## src/rtl/gtx_tx_align_inserter.sv

```systemverilog
// gtx_tx_align_inserter
//
// Builds the word stream for a 16-bit GTX transmitter. It merges link-layer dwords with
// periodic ALIGNP bursts and fills with SYNCP dwords when the link layer has nothing to send.
// Exactly one word leaves every wclk. Dword phase alternates low/high every cycle after reset.
//
// Parameters
//   ALIGN_PERIOD  DATA/FILL dwords emitted between ALIGNP bursts
//   ALIGN_BURST   ALIGNP primitives per burst (>= 1)
//   CNT_W         dword counter width (ALIGN_PERIOD must fit)
//
// Ports
//   wclk          clock; all logic on its rising edge
//   rst           synchronous, active-low reset
//   in_data       link-layer word (low word of a dword first)
//   in_charisk    K-flags for in_data bytes
//   in_valid      in_data/in_charisk valid
//   in_ready      next output slot takes an input word (from registered state only)
//   force_align   request continuous ALIGNP, sampled at dword boundaries
//   tx_data       registered word to GTX TXDATA
//   tx_charisk    registered word to GTX TXCHARISK
//   lword_strobe  tx_data holds the high (second) word of a dword
//   align_busy    tx_data holds an ALIGNP word
//   underrun      sticky: in_valid was low in a high-word DATA slot
module gtx_tx_align_inserter #(
  parameter int unsigned ALIGN_PERIOD = 254,
  parameter int unsigned ALIGN_BURST  = 2,
  parameter int unsigned CNT_W        = 8
) (
  input  logic        wclk,
  input  logic        rst,
  input  logic [15:0] in_data,
  input  logic [1:0]  in_charisk,
  input  logic        in_valid,
  output logic        in_ready,
  input  logic        force_align,
  output logic [15:0] tx_data,
  output logic [1:0]  tx_charisk,
  output logic        lword_strobe,
  output logic        align_busy,
  output logic        underrun
);

  localparam int unsigned BURST_W = $clog2(ALIGN_BURST + 1);

  localparam logic [15:0] AlignLo = 16'h4ABC;
  localparam logic [15:0] AlignHi = 16'h7B4A;
  localparam logic [15:0] SyncLo  = 16'h957C;
  localparam logic [15:0] SyncHi  = 16'hB5B5;
  localparam logic [1:0]  KLo     = 2'b01;
  localparam logic [1:0]  KHi     = 2'b00;

  localparam logic [CNT_W-1:0]   PeriodMax = CNT_W'(ALIGN_PERIOD);
  localparam logic [BURST_W-1:0] BurstLast = BURST_W'(ALIGN_BURST - 1);

  // State of the dword whose next word is about to be emitted.
  typedef enum logic [1:0] {
    StAlign,
    StData,
    StFill
  } state_e;

  state_e             state_q, state_d;
  logic               hi_q, hi_d;          // next emitted word is the high word
  logic [CNT_W-1:0]   cnt_q, cnt_d;        // completed DATA/FILL dwords since last burst
  logic [BURST_W-1:0] burst_q, burst_d;    // ALIGNPs completed in the current burst
  logic               ext_q, ext_d;        // ALIGNP in flight was started under force_align
  logic [15:0]        tx_data_q, tx_data_d;
  logic [1:0]         tx_charisk_q, tx_charisk_d;
  logic               lword_q, lword_d;
  logic               busy_q, busy_d;
  logic               underrun_q, underrun_d;
  logic [CNT_W-1:0]   cnt_inc;

  always_ff @(posedge wclk) begin
    if (!rst) begin
      state_q      <= StAlign;
      hi_q         <= 1'b0;
      cnt_q        <= '0;
      burst_q      <= '0;
      ext_q        <= 1'b0;
      tx_data_q    <= AlignLo;
      tx_charisk_q <= KLo;
      lword_q      <= 1'b0;
      busy_q       <= 1'b1;
      underrun_q   <= 1'b0;
    end else begin
      state_q      <= state_d;
      hi_q         <= hi_d;
      cnt_q        <= cnt_d;
      burst_q      <= burst_d;
      ext_q        <= ext_d;
      tx_data_q    <= tx_data_d;
      tx_charisk_q <= tx_charisk_d;
      lword_q      <= lword_d;
      busy_q       <= busy_d;
      underrun_q   <= underrun_d;
    end
  end

  always_comb begin
    state_d      = state_q;
    hi_d         = ~hi_q;
    cnt_d        = cnt_q;
    burst_d      = burst_q;
    ext_d        = ext_q;
    tx_data_d    = AlignLo;
    tx_charisk_d = KLo;
    lword_d      = hi_q;
    busy_d       = 1'b0;
    underrun_d   = underrun_q;
    cnt_inc      = cnt_q + 1'b1;

    // Word selection for the slot being emitted at this edge.
    unique case (state_q)
      StAlign: begin
        busy_d       = 1'b1;
        tx_data_d    = hi_q ? AlignHi : AlignLo;
        tx_charisk_d = hi_q ? KHi : KLo;
      end
      StData: begin
        if (in_valid) begin
          tx_data_d    = in_data;
          tx_charisk_d = in_charisk;
        end else if (!hi_q) begin
          // Nothing at the start of a dword: the whole dword becomes SYNCP.
          tx_data_d    = SyncLo;
          tx_charisk_d = KLo;
          state_d      = StFill;
        end else begin
          // Half a dword already sent: pad the high word and flag it.
          tx_data_d    = SyncHi;
          tx_charisk_d = KHi;
          underrun_d   = 1'b1;
        end
      end
      StFill: begin
        tx_data_d    = hi_q ? SyncHi : SyncLo;
        tx_charisk_d = hi_q ? KHi : KLo;
      end
      default: begin
        tx_data_d    = AlignLo;
        tx_charisk_d = KLo;
        state_d      = StAlign;
      end
    endcase

    // Dword boundary: decide what the next dword is.
    if (hi_q) begin
      if (state_q == StAlign) begin
        if (force_align) begin
          ext_d   = 1'b1;
          burst_d = '0;
        end else if (ext_q) begin
          // Last ALIGNP started under force; it does not count toward the tail burst.
          ext_d   = 1'b0;
          burst_d = '0;
        end else if (burst_q == BurstLast) begin
          state_d = StData;
          cnt_d   = '0;
          burst_d = '0;
        end else begin
          burst_d = burst_q + 1'b1;
        end
      end else begin
        cnt_d = cnt_inc;
        if (force_align) begin
          state_d = StAlign;
          ext_d   = 1'b1;
          burst_d = '0;
        end else if (cnt_inc == PeriodMax) begin
          state_d = StAlign;
          burst_d = '0;
        end else begin
          state_d = StData;
        end
      end
    end
  end

  assign in_ready     = (state_q == StData);
  assign tx_data      = tx_data_q;
  assign tx_charisk   = tx_charisk_q;
  assign lword_strobe = lword_q;
  assign align_busy   = busy_q;
  assign underrun     = underrun_q;

endmodule
```

## config.mk

```make
export PLATFORM = ihp-sg13g2
export DESIGN_NAME = gtx_tx_align_inserter
export DESIGN_NICKNAME = d
export VERILOG_FILES = /design/src/rtl/gtx_tx_align_inserter.sv
export SDC_FILE = /design/constraint.sdc
export NUM_CORES = 1
export LEC_CHECK = 0
export BUFFER_PORTS_ARGS = -buffer_cell sg13g2_buf_4
export CAP_MARGIN = 15
export CORE_UTILIZATION = 55
export CTS_BUF_LIST = sg13g2_buf_8
export CTS_CLUSTER_DIAMETER = 200
export CTS_CLUSTER_SIZE = 8
export DETAILED_ROUTE_END_ITERATION = 12
export GPL_TIMING_DRIVEN = 0
export HOLD_SLACK_MARGIN = 0.06
export PLACE_DENSITY = 0.82
export RECOVER_POWER = 100
export SKIP_CTS_REPAIR_TIMING = 1
export SYNTH_ARGS = -nofsm -noshare
export SYNTH_HDL_FRONTEND = slang
export SYNTH_SLANG_ARGS = --single-unit
export TNS_END_PERCENT = 100
```

## constraint.sdc

```tcl
create_clock -name wclk -period 1.05 [get_ports wclk]
set_input_delay 0.21 -clock wclk [delete_from_list [all_inputs] [get_ports wclk]]
set_output_delay 0.21 -clock wclk [all_outputs]
set_load 0.01 [all_outputs]
```

# --- After elaboration in Yosys (flattened, before gate mapping) ---
# Index checks and enable logic that the tools add are counted.
word_totals:
  reg_bits: 35
  inputBits: 22
  wordCells: 59
classes:
  n_addsub: 2
  eq_ne: 7
  mux: 30
  bitwise_logic: 2
  n_reduce_logical: 8
ops:
  columns: ["cell", "n"]
  rows:
  - ["16-bit case mux with 3 select lines", 1]
  - ["8-bit 2-to-1 mux", 4]
  - ["14-bit 2-to-1 mux", 2]
  - ["2-bit 2-to-1 mux", 13]
  - ["16-bit 2-to-1 mux", 1]
  - ["8-bit by 1-bit adder with 8-bit output (second input constant)", 1]
  - ["8-bit == test (second input constant)", 1]
  - ["2-bit case mux with 2 select lines", 2]
  - ["1-bit 2-to-1 mux", 7]
  - ["2-bit by 1-bit == test with 1-bit output (second input constant)", 2]
  - ["2-bit inequality test (second input constant)", 2]
  - ["2-bit AND reduction", 2]
  - ["4-bit AND reduction", 1]
  - ["3-bit AND reduction", 1]
  - ["3-bit nonzero test", 1]
  - ["2-bit by 1-bit adder with 2-bit output (second input constant)", 1]
  - ["2-bit == test (second input constant)", 1]
  - ["2-bit zero test", 1]
  - ["2-bit by 1-bit inequality test with 1-bit output (second input constant)", 1]
  - ["1-bit NOT", 2]
  - ["2-bit nonzero test", 1]
  - ["2-bit OR reduction", 1]

# --- Depth between registers and ports, before layout ---
# Gate-level depths: netlist of the first run.
depth:
  ltp_word: 8
  depth_mapped: 6

# --- Worst setup path after synthesis of the first run ---
# Ideal clock, no wire load.
synth_path:
  path_kind: "flip-flop to flip-flop"
  from: "reg state_q[1]"
  to: "reg cnt_q[5]"
  setup_time_ps: 122
  arrival_ps: 806
  required_ps: 928
  path_slack_ps: 122
  path_stages_with_launch: 7
  n_path_buf: 2
  period_less_slack_ps: 928
  path_cell_list: "dfrbpq_1 > buf_16 > or2_2 > buf_8 > a21o_1 > nand4_1 > mux2_1"
synth_between:
  elab_chain_cells: 3
  word_cells_on_any_way: 6
synth_rtl:
  columns: ["item", "line_no", "text"]
  rows:
  - ["from (decl)", "63", "state_e state_q, state_d;"]
  - ["from (signal assigned)", "77", "state_q <= StAlign;"]
  - ["from (signal assigned)", "88", "state_q <= state_d;"]
  - ["2-bit zero test (*)", "150", "if (state_q == StAlign) begin"]
  - ["2-bit by 1-bit inequality test with 1-bit output (no line) or 2-bit inequality test (tied branches)", null, null]
  - ["4-bit AND reduction (no line)", null, null]
  - ["to (signal assigned)", "90", "cnt_q <= cnt_d;"]
  - ["to (decl)", "65", "logic [CNT_W-1:0] cnt_q, cnt_d;"]
# Every way passes the cells marked *; elsewhere a longest branch is shown, timed or not.
# A chain may end at the register's enable or synchronous reset.

# --- Final worst setup path of the first run ---
layout_path:
  from: "reg state_q[0]"
  to: "reg tx_data_q[8] (netlist: tx_data[8])"
layout_between:
  elab_chain_cells: 2
  word_cells_on_any_way: 4
layout_rtl:
  columns: ["item", "line_no", "text"]
  rows:
  - ["2-bit == test (tied with other cells)", "115", "unique case (state_q)"]
  - ["16-bit case mux with 3 select lines (*)", "115", null]
  - ["to (signal assigned)", "82", "tx_data_q <= AlignLo;"]
  - ["to (signal assigned)", "93", "tx_data_q <= tx_data_d;"]
  - ["to (decl)", "68", "logic [15:0] tx_data_q, tx_data_d;"]
# Marked as above.

==> impl_results.html, run 1 <==
<table>
<tr><th>Metric</th><th>Value</th></tr>
<tr><th colspan="2">Clocking</th></tr>
<tr><td>Clock tree from TritonCTS</td><td>done</td></tr>
<tr><td>CTS sink count</td><td>35</td></tr>
<tr><td>Number of H-tree levels</td><td>3</td></tr>
<tr><td>Clock-pin slew on the worst setup and hold paths</td><td>0.03 ns</td></tr>
<tr><td>Maximum buffer depth of the clock tree</td><td>2</td></tr>
<tr><td>Root buffer cell</td><td>sg13g2_buf_8</td></tr>
<tr><td>Clock buffers created by TritonCTS</td><td>9</td></tr>
<tr><td>Clock network latency to the later pin of the worst-skew pair</td><td>~0.17 ns</td></tr>
<tr><th colspan="2">Global route</th></tr>
<tr><td>Via count of the first global-routing pass</td><td>1552</td></tr>
<tr><td>Initial antenna violation count</td><td>0</td></tr>
<tr><td>Total routing resource utilization after global routing</td><td>0.0760</td></tr>
<tr><td>Global-route wire length before repair</td><td>10.3 mm</td></tr>
<tr><td>Largest net degree at the start of global routing</td><td>9</td></tr>
<tr><td>Total congestion overflow</td><td>0</td></tr>
<tr><th colspan="2">Worst hold path</th></tr>
<tr><td>Class of the worst hold path</td><td>primary input to flop</td></tr>
<tr><th colspan="2">Power and ir drop</th></tr>
<tr><td>Post-route total power</td><td>3.03 mW</td></tr>
<tr><td>Power Dens Cells</td><td>675 mW/mm2</td></tr>
<tr><td>Leakage Power</td><td>just under 90 nW</td></tr>
<tr><td>Peak supply drop</td><td>4530 uV</td></tr>
<tr><th colspan="2">Logic synthesis</th></tr>
<tr><td>Syn_area_per_cell</td><td>about 17 um2</td></tr>
<tr><td>Most frequent cells after synthesis</td><td>sg13g2_dfrbpq_1 (35), sg13g2_o21ai_1 (29), sg13g2_nand2_1 (17), sg13g2_nor2b_1 (15), sg13g2_a21oi_1 (13)</td></tr>
<tr><td>Register area share after synthesis</td><td>0.533</td></tr>
<tr><td>Synthesis-stage register bit count</td><td>35</td></tr>
<tr><td>Synth area leaders</td><td>sg13g2_dfrbpq_1 (53%), sg13g2_o21ai_1 (8.2%), sg13g2_nor2b_1 (4.2%)</td></tr>
<tr><td>Proportion of netlist area held by the largest area contributor</td><td>0.533</td></tr>
<tr><td>Yosys warns</td><td>1</td></tr>
<tr><td>Most frequently used flop master after synthesis</td><td>sg13g2_dfrbpq_1</td></tr>
<tr><td>Cell with the most instances after synthesis</td><td>sg13g2_dfrbpq_1</td></tr>
<tr><td>Cell type contributing the most total cell area after synthesis</td><td>sg13g2_dfrbpq_1</td></tr>
<tr><td>Synthesized netlist cell count</td><td>191</td></tr>
<tr><td>Unique cell type count in the Yosys netlist</td><td>30</td></tr>
<tr><td>Post-synthesis instance area</td><td>0.00322 mm2</td></tr>
<tr><th colspan="2">Final layout</th></tr>
<tr><td>Area of the multi-input gates</td><td>0.00131 mm2</td></tr>
<tr><td>Layout area overhead</td><td>39.7%</td></tr>
<tr><td>Share of post-route cells with drive strength above 1</td><td>0.181</td></tr>
<tr><td>Layout filler cell count</td><td>roughly 230</td></tr>
<tr><td>Register area</td><td>approximately 0.0017 mm2</td></tr>
<tr><td>Antenna cell count</td><td>0</td></tr>
<tr><td>Net count of the finished layout</td><td>about 320</td></tr>
<tr><th colspan="2">Detailed routing</th></tr>
<tr><td>Iteration-0 DRC count of the detailed router</td><td>around 140</td></tr>
<tr><td>Average via count per standard cell</td><td>5.48</td></tr>
<tr><td>Total Routed Length</td><td>6.38 mm</td></tr>
<tr><td>Residual DRC count</td><td>0</td></tr>
<tr><td>DRT Pass-1 Iters</td><td>4</td></tr>
<tr><td>Vias</td><td>roughly 1600</td></tr>
<tr><td>WL/cell</td><td>21.4 um</td></tr>
<tr><td>Post-route ant nets</td><td>0</td></tr>
<tr><th colspan="2">Worst setup path</th></tr>
<tr><td>Worst reg-to-reg setup slack</td><td>between 0.04 and 0.05 ns</td></tr>
<tr><td>Critical-path maximum fanout</td><td>8</td></tr>
<tr><td>CP Launch Type</td><td>flop</td></tr>
<tr><td>Kind of critical path</td><td>flop to flop</td></tr>
<tr><td>Launch point of the critical path</td><td>state_q[0]</td></tr>
<tr><td>R2R depth</td><td>7</td></tr>
<tr><td>Required time at the endpoint of the critical path</td><td>~1.1 ns</td></tr>
<tr><td>Critical register-to-register path startpoint</td><td>state_q[0]</td></tr>
<tr><td>Arr. time, crit path</td><td>around 1.1 ns</td></tr>
<tr><td>Sort of element at the end of the critical path</td><td>flop</td></tr>
<tr><td>Worst R2R End</td><td>tx_data[8]</td></tr>
<tr><td>End point of the critical path</td><td>tx_data[8]</td></tr>
<tr><th colspan="2">Placement</th></tr>
<tr><td>Buffers added on ports</td><td>42</td></tr>
<tr><td>RD Place Congestion</td><td>approximately 0.45</td></tr>
<tr><td>Placed wire-length estimate after detailed placement</td><td>around 4.9 mm</td></tr>
<tr><th colspan="2">Timing</th></tr>
<tr><td>Relative max-transition margin</td><td>0.909</td></tr>
<tr><td>Max-slew violations</td><td>0</td></tr>
<tr><td>Tcrit/Tclk final</td><td>0.957</td></tr>
<tr><td>Tightest hold margin</td><td>around 0.21 ns</td></tr>
<tr><td>Final setup vio count</td><td>0</td></tr>
<tr><td>Total Negative Setup Slacks</td><td>0 ns</td></tr>
<tr><td>Max-fanout violation count</td><td>0</td></tr>
<tr><td>Highest clock rate</td><td>about 1 GHz</td></tr>
<tr><td>Actual transition at the worst max-transition pin</td><td>roughly 0.23 ns</td></tr>
<tr><td>Number of hold violations in the final report</td><td>0</td></tr>
<tr><td>Fin Clk Skew</td><td>roughly 0.0026 ns</td></tr>
<tr><td>Period minus WS final</td><td>roughly 1 ns</td></tr>
<tr><th colspan="2">Floorplanning</th></tr>
<tr><td>Number of primary I/O pins</td><td>between 40 and 50</td></tr>
<tr><td>Initial Utilization</td><td>0.591</td></tr>
<tr><td>Core area</td><td>between 0.005 and 0.006 mm2</td></tr>
<tr><td>N_taps</td><td>0</td></tr>
<tr><td>Overall die height</td><td>around 110 um</td></tr>
<tr><td>Overall die area</td><td>0.0124 mm2</td></tr>
<tr><td>Number of placement rows</td><td>19</td></tr>
<tr><td>Horizontal die dimension</td><td>approximately 110 um</td></tr>
<tr><th colspan="2">Outcome</th></tr>
<tr><td>Outcome</td><td>completed</td></tr>
<tr><th colspan="2">Job</th></tr>
<tr><td>Max-Cap Viols</td><td>0</td></tr>
</table>
where the power goes:
part	switching [mW]	internal (mW)
clock	0.364	0.642
sequential	0.00584	1.80
combinational	0.108	0.112
state kept, by name, summed over array words and instances, names as in the netlist:
signal / count
align_busy: 1
burst_q: 2
cnt_q: 8
ext_q: 1
hi_q: 1
lword_strobe: 1
state_q: 2
tx_charisk: 2
tx_data: 16
underrun: 1
kinds of logic after synthesis:
kind of cell,Yosys count,synth area share
AO/OA/AOI/OAI,48,0.140
flip-flops,35,0.533
AND/OR/NAND/NOR,84,0.243
buffers and inverters,19,0.0598
multiplexers,4,0.0226
other,1,0.00226
final cells by class:
type                    count  share of cell area
clock buffers               9              0.0473
tie cells                  35              0.0565
repair buffers             60               0.180
clock inverters             5             0.00606
plain buffers              10              0.0263
multi-input cells         136               0.291
inverters                   8              0.0101
flip-flops and latches     35               0.382
cell usage in the layout (no fill, tap or decap):
cell                  instances
sg13g2_nand3_1                4
sg13g2_nand4_1                8
sg13g2_or4_1                  1
sg13g2_nor4_1                 3
sg13g2_nand2_1               17
sg13g2_nor2b_2                2
sg13g2_buf_1                 17
sg13g2_tiehi                 35
sg13g2_buf_8                 13
sg13g2_and3_1                 1
sg13g2_buf_16                 1
sg13g2_inv_2                  1
sg13g2_a21o_1                 2
sg13g2_inv_1                 12
sg13g2_buf_2                  6
sg13g2_or2_2                  1
sg13g2_and4_1                 2
sg13g2_buf_4                 24
sg13g2_nor2b_1               15
sg13g2_o21ai_1               29
sg13g2_nor2_2                 3
sg13g2_mux2_1                 4
sg13g2_dfrbpq_2               2
sg13g2_nor2_1                 7
sg13g2_or2_1                  1
sg13g2_nand2b_1               7
sg13g2_dlygate4sd2_1         18
sg13g2_nand3b_1               1
sg13g2_or3_1                  1
sg13g2_a21oi_1               12
sg13g2_a21oi_2                1
sg13g2_a22oi_1                4
sg13g2_and2_1                10
sg13g2_dfrbpq_1              33
metrics by stage:
stage	area, um2	std cells	worst slack [ns]	utilization
6_report	4490	298	0.0457	0.825
2_1_floorplan	3460	225	0.122	-
3_5_place_dp	4150	277	-0.192	0.761
3_3_place_gp	4070	267	-0.00431	0.748
5_1_grt	4490	298	-0.00216	0.825
4_1_cts	4390	291	-0.178	0.805
routing by layer:
metal   vias up  share of wire  wire length, um  GRT usage
Metal1      863              -                -          -
Metal2      713           0.53             3410      0.221
Metal3       58           0.41             2590     0.0990
Metal4        0          0.059              377          0
Metal5        -              0                0          0
worst min-delay path by stage:
stage             startpoint            end  slack [ns]  cells after the start
6_report       in_charisk[1]  tx_charisk[1]        0.21                      2
5_1_grt        in_charisk[1]  tx_charisk[1]        0.20                      2
4_1_cts        in_charisk[1]  tx_charisk[1]        0.20                      2
3_5_place_dp      burst_q[1]     burst_q[1]        0.28                      2
3_3_place_gp      burst_q[1]     burst_q[1]        0.27                      2
2_1_floorplan     burst_q[1]     burst_q[1]        0.26                      2
worst max-delay path, stage by stage, from the launching register on:
cell	delay (ns)
sg13g2_dfrbpq_2	0.21
sg13g2_buf_8	0.08
sg13g2_buf_8	0.07
sg13g2_nand2b_1	0.08
sg13g2_buf_1	0.11
sg13g2_buf_1	0.09
sg13g2_o21ai_1	0.12
sg13g2_and2_1	0.12
Power figures use the tool's default switching activity.
==> run 2, diff against run 1 <==
- CORE_UTILIZATION: 55 -> 54
- CTS_BUF_LIST: sg13g2_buf_8 -> sg13g2_buf_16
- PLACE_DENSITY: 0.82 -> 0.81
==> run 2 against run 1 <==
Sequential cell count stayed put; maximum frequency is 3.0% lower; count of clock-buffer cells in the layout stayed put; core utilization is 1.5 points lower; sequential share of layout area is 1.7 points lower; via count is 2.3% higher; sequential power hardly changed; clock skew is 0.00092 ns higher; cell area is 4.6% higher; wire length is 11% higher; clock power is 71% higher; cell count stayed put; critical path type unchanged; highest routed layer is now Metal5.
==> impl_results.html, run 2 (synthesis gave the netlist of run 1 again) <==
<table>
<tr><th>Metric</th><th>Value</th></tr>
<tr><th colspan="2">Worst hold path</th></tr>
<tr><td>Class of the worst hold path</td><td>primary input to flop</td></tr>
<tr><th colspan="2">Final layout</th></tr>
<tr><td>Commonest non-fill, non-tap cells in the layout</td><td>sg13g2_tiehi (35), sg13g2_dfrbpq_1 (34), sg13g2_o21ai_1 (29)</td></tr>
<tr><td>Layout area overhead</td><td>46.1%</td></tr>
<tr><td>Most frequent standard cell in the layout excluding fill and tap cells</td><td>sg13g2_tiehi</td></tr>
<tr><td>Flip-flop count of the largest register after layout</td><td>16</td></tr>
<tr><td>Net count of the finished layout</td><td>~320</td></tr>
<tr><td>Share of post-route cells with drive strength above 1</td><td>0.208</td></tr>
<tr><td>Antenna cell count</td><td>0</td></tr>
<tr><th colspan="2">Clocking</th></tr>
<tr><td>Number of H-tree levels</td><td>3</td></tr>
<tr><td>Maximum buffer depth of the clock tree</td><td>2</td></tr>
<tr><td>Clock-pin slew on the worst setup and hold paths</td><td>0.02 ns</td></tr>
<tr><td>Root buffer cell</td><td>sg13g2_buf_16</td></tr>
<tr><td>Clock network latency to the later pin of the worst-skew pair</td><td>0.16 ns</td></tr>
<tr><td>Clock tree from TritonCTS</td><td>done</td></tr>
<tr><td>Clock buffers created by TritonCTS</td><td>9</td></tr>
<tr><td>CTS sink count</td><td>35</td></tr>
<tr><th colspan="2">Global route</th></tr>
<tr><td>Initial antenna violation count</td><td>0</td></tr>
<tr><td>Largest net degree at the start of global routing</td><td>9</td></tr>
<tr><td>Via count of the first global-routing pass</td><td>around 1600</td></tr>
<tr><td>Total congestion overflow</td><td>0</td></tr>
<tr><td>Total routing resource utilization after global routing</td><td>0.0769</td></tr>
<tr><td>Global-route wire length before repair</td><td>~11 mm</td></tr>
<tr><th colspan="2">Detailed routing</th></tr>
<tr><td>Iteration-0 DRC count of the detailed router</td><td>90</td></tr>
<tr><td>Vias</td><td>around 1700</td></tr>
<tr><td>Residual DRC count</td><td>0</td></tr>
<tr><td>WL/cell</td><td>between 20 and 25 um</td></tr>
<tr><td>Top layer in use</td><td>Metal5</td></tr>
<tr><td>WL Metal2</td><td>roughly 4.3 mm</td></tr>
<tr><td>DRT Pass-1 Iters</td><td>4</td></tr>
<tr><td>Post-route ant nets</td><td>0</td></tr>
<tr><td>Total Routed Length</td><td>7.09 mm</td></tr>
<tr><td>Wire length on Metal4</td><td>approximately 130 um</td></tr>
<tr><td>WL Metal3</td><td>around 2.7 mm</td></tr>
<tr><td>Average via count per standard cell</td><td>approximately 5.6</td></tr>
<tr><th colspan="2">Timing</th></tr>
<tr><td>Tcrit/Tclk final</td><td>0.986</td></tr>
<tr><td>Fin Clk Skew</td><td>0.00352 ns</td></tr>
<tr><td>Setup repair after global routing missed its margin</td><td>true</td></tr>
<tr><td>Relative max-transition margin</td><td>0.904</td></tr>
<tr><td>Total Negative Setup Slacks</td><td>0 ns</td></tr>
<tr><td>Max-fanout violation count</td><td>0</td></tr>
<tr><td>Period minus WS final</td><td>1.04 ns</td></tr>
<tr><td>Post-route setup slack</td><td>0.0143 ns</td></tr>
<tr><td>Final setup vio count</td><td>0</td></tr>
<tr><td>Highest clock rate</td><td>~0.97 GHz</td></tr>
<tr><td>Number of hold violations in the final report</td><td>0</td></tr>
<tr><td>Max-slew violations</td><td>0</td></tr>
<tr><td>Actual transition at the worst max-transition pin</td><td>roughly 0.24 ns</td></tr>
<tr><th colspan="2">Placement</th></tr>
<tr><td>Placed wire-length estimate after detailed placement</td><td>4.87 mm</td></tr>
<tr><td>Post-placement setup slack</td><td>-0.169 ns</td></tr>
<tr><td>Buffers added on ports</td><td>42</td></tr>
<tr><td>RD Place Congestion</td><td>approximately 0.44</td></tr>
<tr><th colspan="2">Floorplanning</th></tr>
<tr><td>Initial Utilization</td><td>0.554</td></tr>
<tr><td>Overall die area</td><td>about 0.013 mm2</td></tr>
<tr><td>Horizontal die dimension</td><td>112 um</td></tr>
<tr><td>Overall die height</td><td>~110 um</td></tr>
<tr><td>Number of primary I/O pins</td><td>44</td></tr>
<tr><td>Core area</td><td>0.00581 mm2</td></tr>
<tr><td>Number of placement rows</td><td>20</td></tr>
<tr><td>N_taps</td><td>0</td></tr>
<tr><th colspan="2">Worst setup path</th></tr>
<tr><td>Critical path, cell by cell</td><td>buf_16, buf_8, or2_2, buf_8, a21o_1, nand4_1, mux2_1</td></tr>
<tr><td>Kind of critical path</td><td>flop to flop</td></tr>
<tr><td>Critical-path maximum fanout</td><td>8</td></tr>
<tr><td>Arr. time, crit path</td><td>about 1.1 ns</td></tr>
<tr><td>Family with the most delay on the worst path</td><td>buffers and inverters</td></tr>
<tr><td>WP buf/inv</td><td>3</td></tr>
<tr><td>Critical path's largest stage delay</td><td>around 0.19 ns</td></tr>
<tr><td>Sort of element at the end of the critical path</td><td>flop</td></tr>
<tr><td>Most frequent cell on the critical path</td><td>sg13g2_buf_8</td></tr>
<tr><td>CP Launch Type</td><td>flop</td></tr>
<tr><td>Required time at the endpoint of the critical path</td><td>~1.1 ns</td></tr>
<tr><td>Cell type of the slowest stage on the worst timing path</td><td>sg13g2_dfrbpq_2</td></tr>
<tr><th colspan="2">Power and ir drop</th></tr>
<tr><td>Leakage Power</td><td>about 110 nW</td></tr>
<tr><td>Power Dens Cells</td><td>approximately 800 mW/mm2</td></tr>
<tr><td>Peak supply drop</td><td>about 11000 uV</td></tr>
<tr><th colspan="2">Job</th></tr>
<tr><td>Max-Cap Viols</td><td>0</td></tr>
<tr><th colspan="2">Outcome</th></tr>
<tr><td>Outcome</td><td>completed</td></tr>
</table>
-- run 2: changes by cell type in the layout (fill, tap and decap cells not counted), moves of 3 or more --
cell / before / now
sg13g2_nor4_2: 0 / 3
sg13g2_dlygate4sd2_1: 18 / 15
sg13g2_nor4_1: 3 / 0
sg13g2_buf_8: 13 / 2
sg13g2_buf_2: 6 / 9
sg13g2_buf_16: 1 / 10
sg13g2_buf_4: 24 / 27
-- run 2: path summary, 6_finish.rpt --
kind / startpoint / slack [ns] / depth (start not counted) / end
max: state_q[1] / 0.01 / 7 / cnt_q[5]
min: in_charisk[1] / 0.22 / 2 / tx_charisk[1]
min reg2reg: burst_q[1] / 0.28 / 2 / burst_q[1]
max reg2reg: state_q[1] / 0.01 / 7 / cnt_q[5]
-- run 2: cell type report --
type / instances / area, um2
plain buffers: 11 / 151
clock buffers: 9 / 408
clock inverters: 5 / 27.2
fillers: 224 / 1110
inverters: 8 / 45.4
multi-input cells: 136 / 1350
flip-flops and latches: 35 / 1720
tie cells: 35 / 254
repair buffers: 59 / 749
-- run 2: layer usage --
metal | global-route usage | up-vias
Metal5 | 0 | -
Metal4 | 0 | 2
Metal3 | 0.100 | 37
Metal2 | 0.223 | 768
Metal1 | - | 864
-- run 2: power by group --
| group | internal, mW | total (mW) | switching (mW) |
|---|---|---|---|
| clock | 1.26 | 1.73 | 0.471 |
| combinational | 0.109 | 0.225 | 0.116 |
| sequential | 1.80 | 1.81 | 0.00694 |
| total | 3.17 | 3.76 | 0.594 |
-- run 2: per-stage QoR --
| step | power (mW) | instances | cell area (um2) | hold WS [ns] | util |
|---|---|---|---|---|---|
| 3_5_place_dp | 2.03 | 277 | 4150 | 0.278 | 0.714 |
| 6_report | 3.76 | 298 | 4700 | 0.217 | 0.809 |
| 3_3_place_gp | 2.02 | 267 | 4070 | 0.269 | 0.702 |
| 2_1_floorplan | 1.93 | 225 | 3460 | 0.258 | - |
| 4_1_cts | 3.78 | 291 | 4580 | 0.209 | 0.789 |
| 5_1_grt | 3.85 | 298 | 4700 | 0.205 | 0.809 |
==> run 3, diff against run 2 <==
- BUFFER_PORTS_ARGS: -buffer_cell sg13g2_buf_4 -> -buffer_cell sg13g2_buf_2
==> run 3 against run 2 <==
The run now ends with setup timing unresolved; count of clock-buffer cells in the layout stayed put; die area stayed put; sequential cell count stayed put; sequential power hardly changed; combinational power is 11% lower; core utilization is 3.4 points lower.
==> impl_results.html, run 3 (synthesis gave the netlist of run 1 again) <==
<table>
<tr><th>Metric</th><th>Value</th></tr>
<tr><th colspan="2">Outcome</th></tr>
<tr><td>Outcome</td><td>finished, violations left</td></tr>
<tr><td>Failing checks</td><td>setup timing</td></tr>
<tr><th colspan="2">Worst setup path</th></tr>
<tr><td>CP Launch Type</td><td>flop</td></tr>
<tr><td>Critical-path maximum fanout</td><td>8</td></tr>
<tr><td>Critical register-to-register path startpoint</td><td>state_q[0]</td></tr>
<tr><td>Launch point of the critical path</td><td>state_q[0]</td></tr>
<tr><td>Sort of element at the end of the critical path</td><td>flop</td></tr>
<tr><td>Required time at the endpoint of the critical path</td><td>around 1.1 ns</td></tr>
<tr><td>Arr. time, crit path</td><td>between 1 and 1.5 ns</td></tr>
<tr><td>Kind of critical path</td><td>flop to flop</td></tr>
<tr><th colspan="2">Clocking</th></tr>
<tr><td>Number of H-tree levels</td><td>3</td></tr>
<tr><td>CTS sink count</td><td>35</td></tr>
<tr><td>Clock-pin slew on the worst setup and hold paths</td><td>around 0.020 ns</td></tr>
<tr><td>Clock tree from TritonCTS</td><td>done</td></tr>
<tr><td>Root buffer cell</td><td>sg13g2_buf_16</td></tr>
<tr><td>Clock buffers created by TritonCTS</td><td>9</td></tr>
<tr><td>Clock network latency to the later pin of the worst-skew pair</td><td>about 0.16 ns</td></tr>
<tr><td>Maximum buffer depth of the clock tree</td><td>2</td></tr>
<tr><th colspan="2">Timing</th></tr>
<tr><td>Setup repair after global routing missed its margin</td><td>true</td></tr>
<tr><td>Tcrit/Tclk final</td><td>1.01</td></tr>
<tr><td>Max-slew violations</td><td>0</td></tr>
<tr><td>Max-fanout violation count</td><td>0</td></tr>
<tr><td>Actual transition at the worst max-transition pin</td><td>roughly 0.21 ns</td></tr>
<tr><td>Number of hold violations in the final report</td><td>0</td></tr>
<tr><td>Post-route setup slack</td><td>-0.00794 ns</td></tr>
<tr><td>Highest clock rate</td><td>between 0.9 and 1 GHz</td></tr>
<tr><td>Final setup vio count</td><td>1</td></tr>
<tr><td>Period minus WS final</td><td>about 1.1 ns</td></tr>
<tr><td>Fin Clk Skew</td><td>around 0.0018 ns</td></tr>
<tr><td>Relative max-transition margin</td><td>0.915</td></tr>
<tr><th colspan="2">Power and ir drop</th></tr>
<tr><td>Leakage Power</td><td>about 120 nW</td></tr>
<tr><td>Post-route total power</td><td>~3.7 mW</td></tr>
<tr><td>Power Dens Cells</td><td>around 830 mW/mm2</td></tr>
<tr><td>Peak supply drop</td><td>9880 uV</td></tr>
<tr><th colspan="2">Global route</th></tr>
<tr><td>Busiest layer in global routing</td><td>Metal2</td></tr>
<tr><td>Initial antenna violation count</td><td>0</td></tr>
<tr><td>Total routing resource utilization after global routing</td><td>0.0748</td></tr>
<tr><td>Metal2 Usage GRT</td><td>0.216</td></tr>
<tr><td>Global-route wire length before repair</td><td>10.3 mm</td></tr>
<tr><td>Largest net degree at the start of global routing</td><td>9</td></tr>
<tr><td>Total congestion overflow</td><td>0</td></tr>
<tr><td>Via count of the first global-routing pass</td><td>1622</td></tr>
<tr><td>Global routing Metal4 resource utilization</td><td>0</td></tr>
<tr><td>Metal3 GRT Util</td><td>0.0986</td></tr>
<tr><th colspan="2">Detailed routing</th></tr>
<tr><td>Residual DRC count</td><td>0</td></tr>
<tr><td>Total Routed Length</td><td>around 6.7 mm</td></tr>
<tr><td>Iteration-0 DRC count of the detailed router</td><td>between 90 and 100</td></tr>
<tr><td>DRT Pass-1 Iters</td><td>4</td></tr>
<tr><td>Post-route ant nets</td><td>0</td></tr>
<tr><td>Average via count per standard cell</td><td>5.60</td></tr>
<tr><td>Vias</td><td>roughly 1700</td></tr>
<tr><td>WL/cell</td><td>~22 um</td></tr>
<tr><th colspan="2">Final layout</th></tr>
<tr><td>Commonest non-fill, non-tap cells in the layout</td><td>sg13g2_tiehi (35), sg13g2_buf_1 (33), sg13g2_dfrbpq_1 (33)</td></tr>
<tr><td>Layout area overhead</td><td>39.9%</td></tr>
<tr><td>Area of the multi-input gates</td><td>0.00132 mm2</td></tr>
<tr><td>Net count of the finished layout</td><td>between 300 and 400</td></tr>
<tr><td>Layout filler cell count</td><td>246</td></tr>
<tr><td>Most frequent standard cell in the layout excluding fill and tap cells</td><td>sg13g2_tiehi</td></tr>
<tr><td>Flip-flop count of the largest register after layout</td><td>16</td></tr>
<tr><td>Final design instance area without fill</td><td>~0.0045 mm2</td></tr>
<tr><td>Share of post-route cells with drive strength above 1</td><td>0.197</td></tr>
<tr><td>Antenna cell count</td><td>0</td></tr>
<tr><td>Register area</td><td>0.00172 mm2</td></tr>
<tr><th colspan="2">Floorplanning</th></tr>
<tr><td>Core area</td><td>0.00581 mm2</td></tr>
<tr><td>N_taps</td><td>0</td></tr>
<tr><td>Number of primary I/O pins</td><td>44</td></tr>
<tr><td>Overall die height</td><td>112 um</td></tr>
<tr><td>Number of placement rows</td><td>20</td></tr>
<tr><td>Horizontal die dimension</td><td>between 100 and 150 um</td></tr>
<tr><td>Overall die area</td><td>0.0126 mm2</td></tr>
<tr><td>Initial Utilization</td><td>0.554</td></tr>
<tr><th colspan="2">Placement</th></tr>
<tr><td>Placed wire-length estimate after detailed placement</td><td>4.73 mm</td></tr>
<tr><td>Placed inst area</td><td>about 0.004 mm2</td></tr>
<tr><td>Post-placement setup slack</td><td>-0.231 ns</td></tr>
<tr><td>Buffers added on ports</td><td>42</td></tr>
<tr><td>RD Place Congestion</td><td>~0.45</td></tr>
<tr><th colspan="2">Worst hold path</th></tr>
<tr><td>Startpoint of the tightest hold check path</td><td>in_charisk[1]</td></tr>
<tr><td>Class of the worst hold path</td><td>primary input to flop</td></tr>
<tr><th colspan="2">Job</th></tr>
<tr><td>Max-Cap Viols</td><td>0</td></tr>
</table>
==> run 3: metal layers <==
| layer | vias to the layer above | routed length (um) |
|---|---|---|
| Metal5 | - | 0 |
| Metal3 | 76 | 2510 |
| Metal2 | 733 | 3820 |
| Metal1 | 870 | - |
| Metal4 | 0 | 401 |
==> run 3: worst paths after layout <==
check                                endpoint  slack (ns)  depth (start not counted)
worst max-delay path              tx_data[12]      -0.008                          7
worst max register to register    tx_data[12]      -0.008                          7
worst min register to register     burst_q[1]        0.28                          2
worst min-delay path            tx_charisk[1]        0.22                          2
==> run 3: stage by stage <==
step | hold slack (ns) | std cells | utilization | setup TNS [ns]
3_5_place_dp | 0.274 | 277 | 0.675 | -3.34
2_1_floorplan | 0.258 | 225 | - | 0
3_3_place_gp | 0.269 | 267 | 0.662 | -0.162
4_1_cts | 0.210 | 291 | 0.750 | -2.43
6_report | 0.221 | 300 | 0.775 | -0.00794
5_1_grt | 0.206 | 300 | 0.775 | -0.256
==> run 3: area by class of cell <==
type,instances,area share
tie,35,0.0565
clock inverter,5,0.00605
multi-input combinational,136,0.293
buffer,11,0.0335
sequential,35,0.382
timing repair buffer,61,0.128
clock buffer,9,0.0907
inverter,8,0.0101
==> run 3: critical path, stage by stage, from the launching register on <==
cell and delay, ns:
sg13g2_dfrbpq_2 0.19, sg13g2_buf_2 0.08, sg13g2_buf_4 0.11, sg13g2_nand2b_1 0.12, sg13g2_buf_2 0.12, sg13g2_buf_4 0.10
sg13g2_o21ai_1 0.10, sg13g2_and2_1 0.11
==> run 3: where the power goes <==
part	internal [mW]	switching [mW]
Clock	1.26	0.460
Combinational	0.0874	0.114
Sequential	1.80	0.00638
Total	3.15	0.581
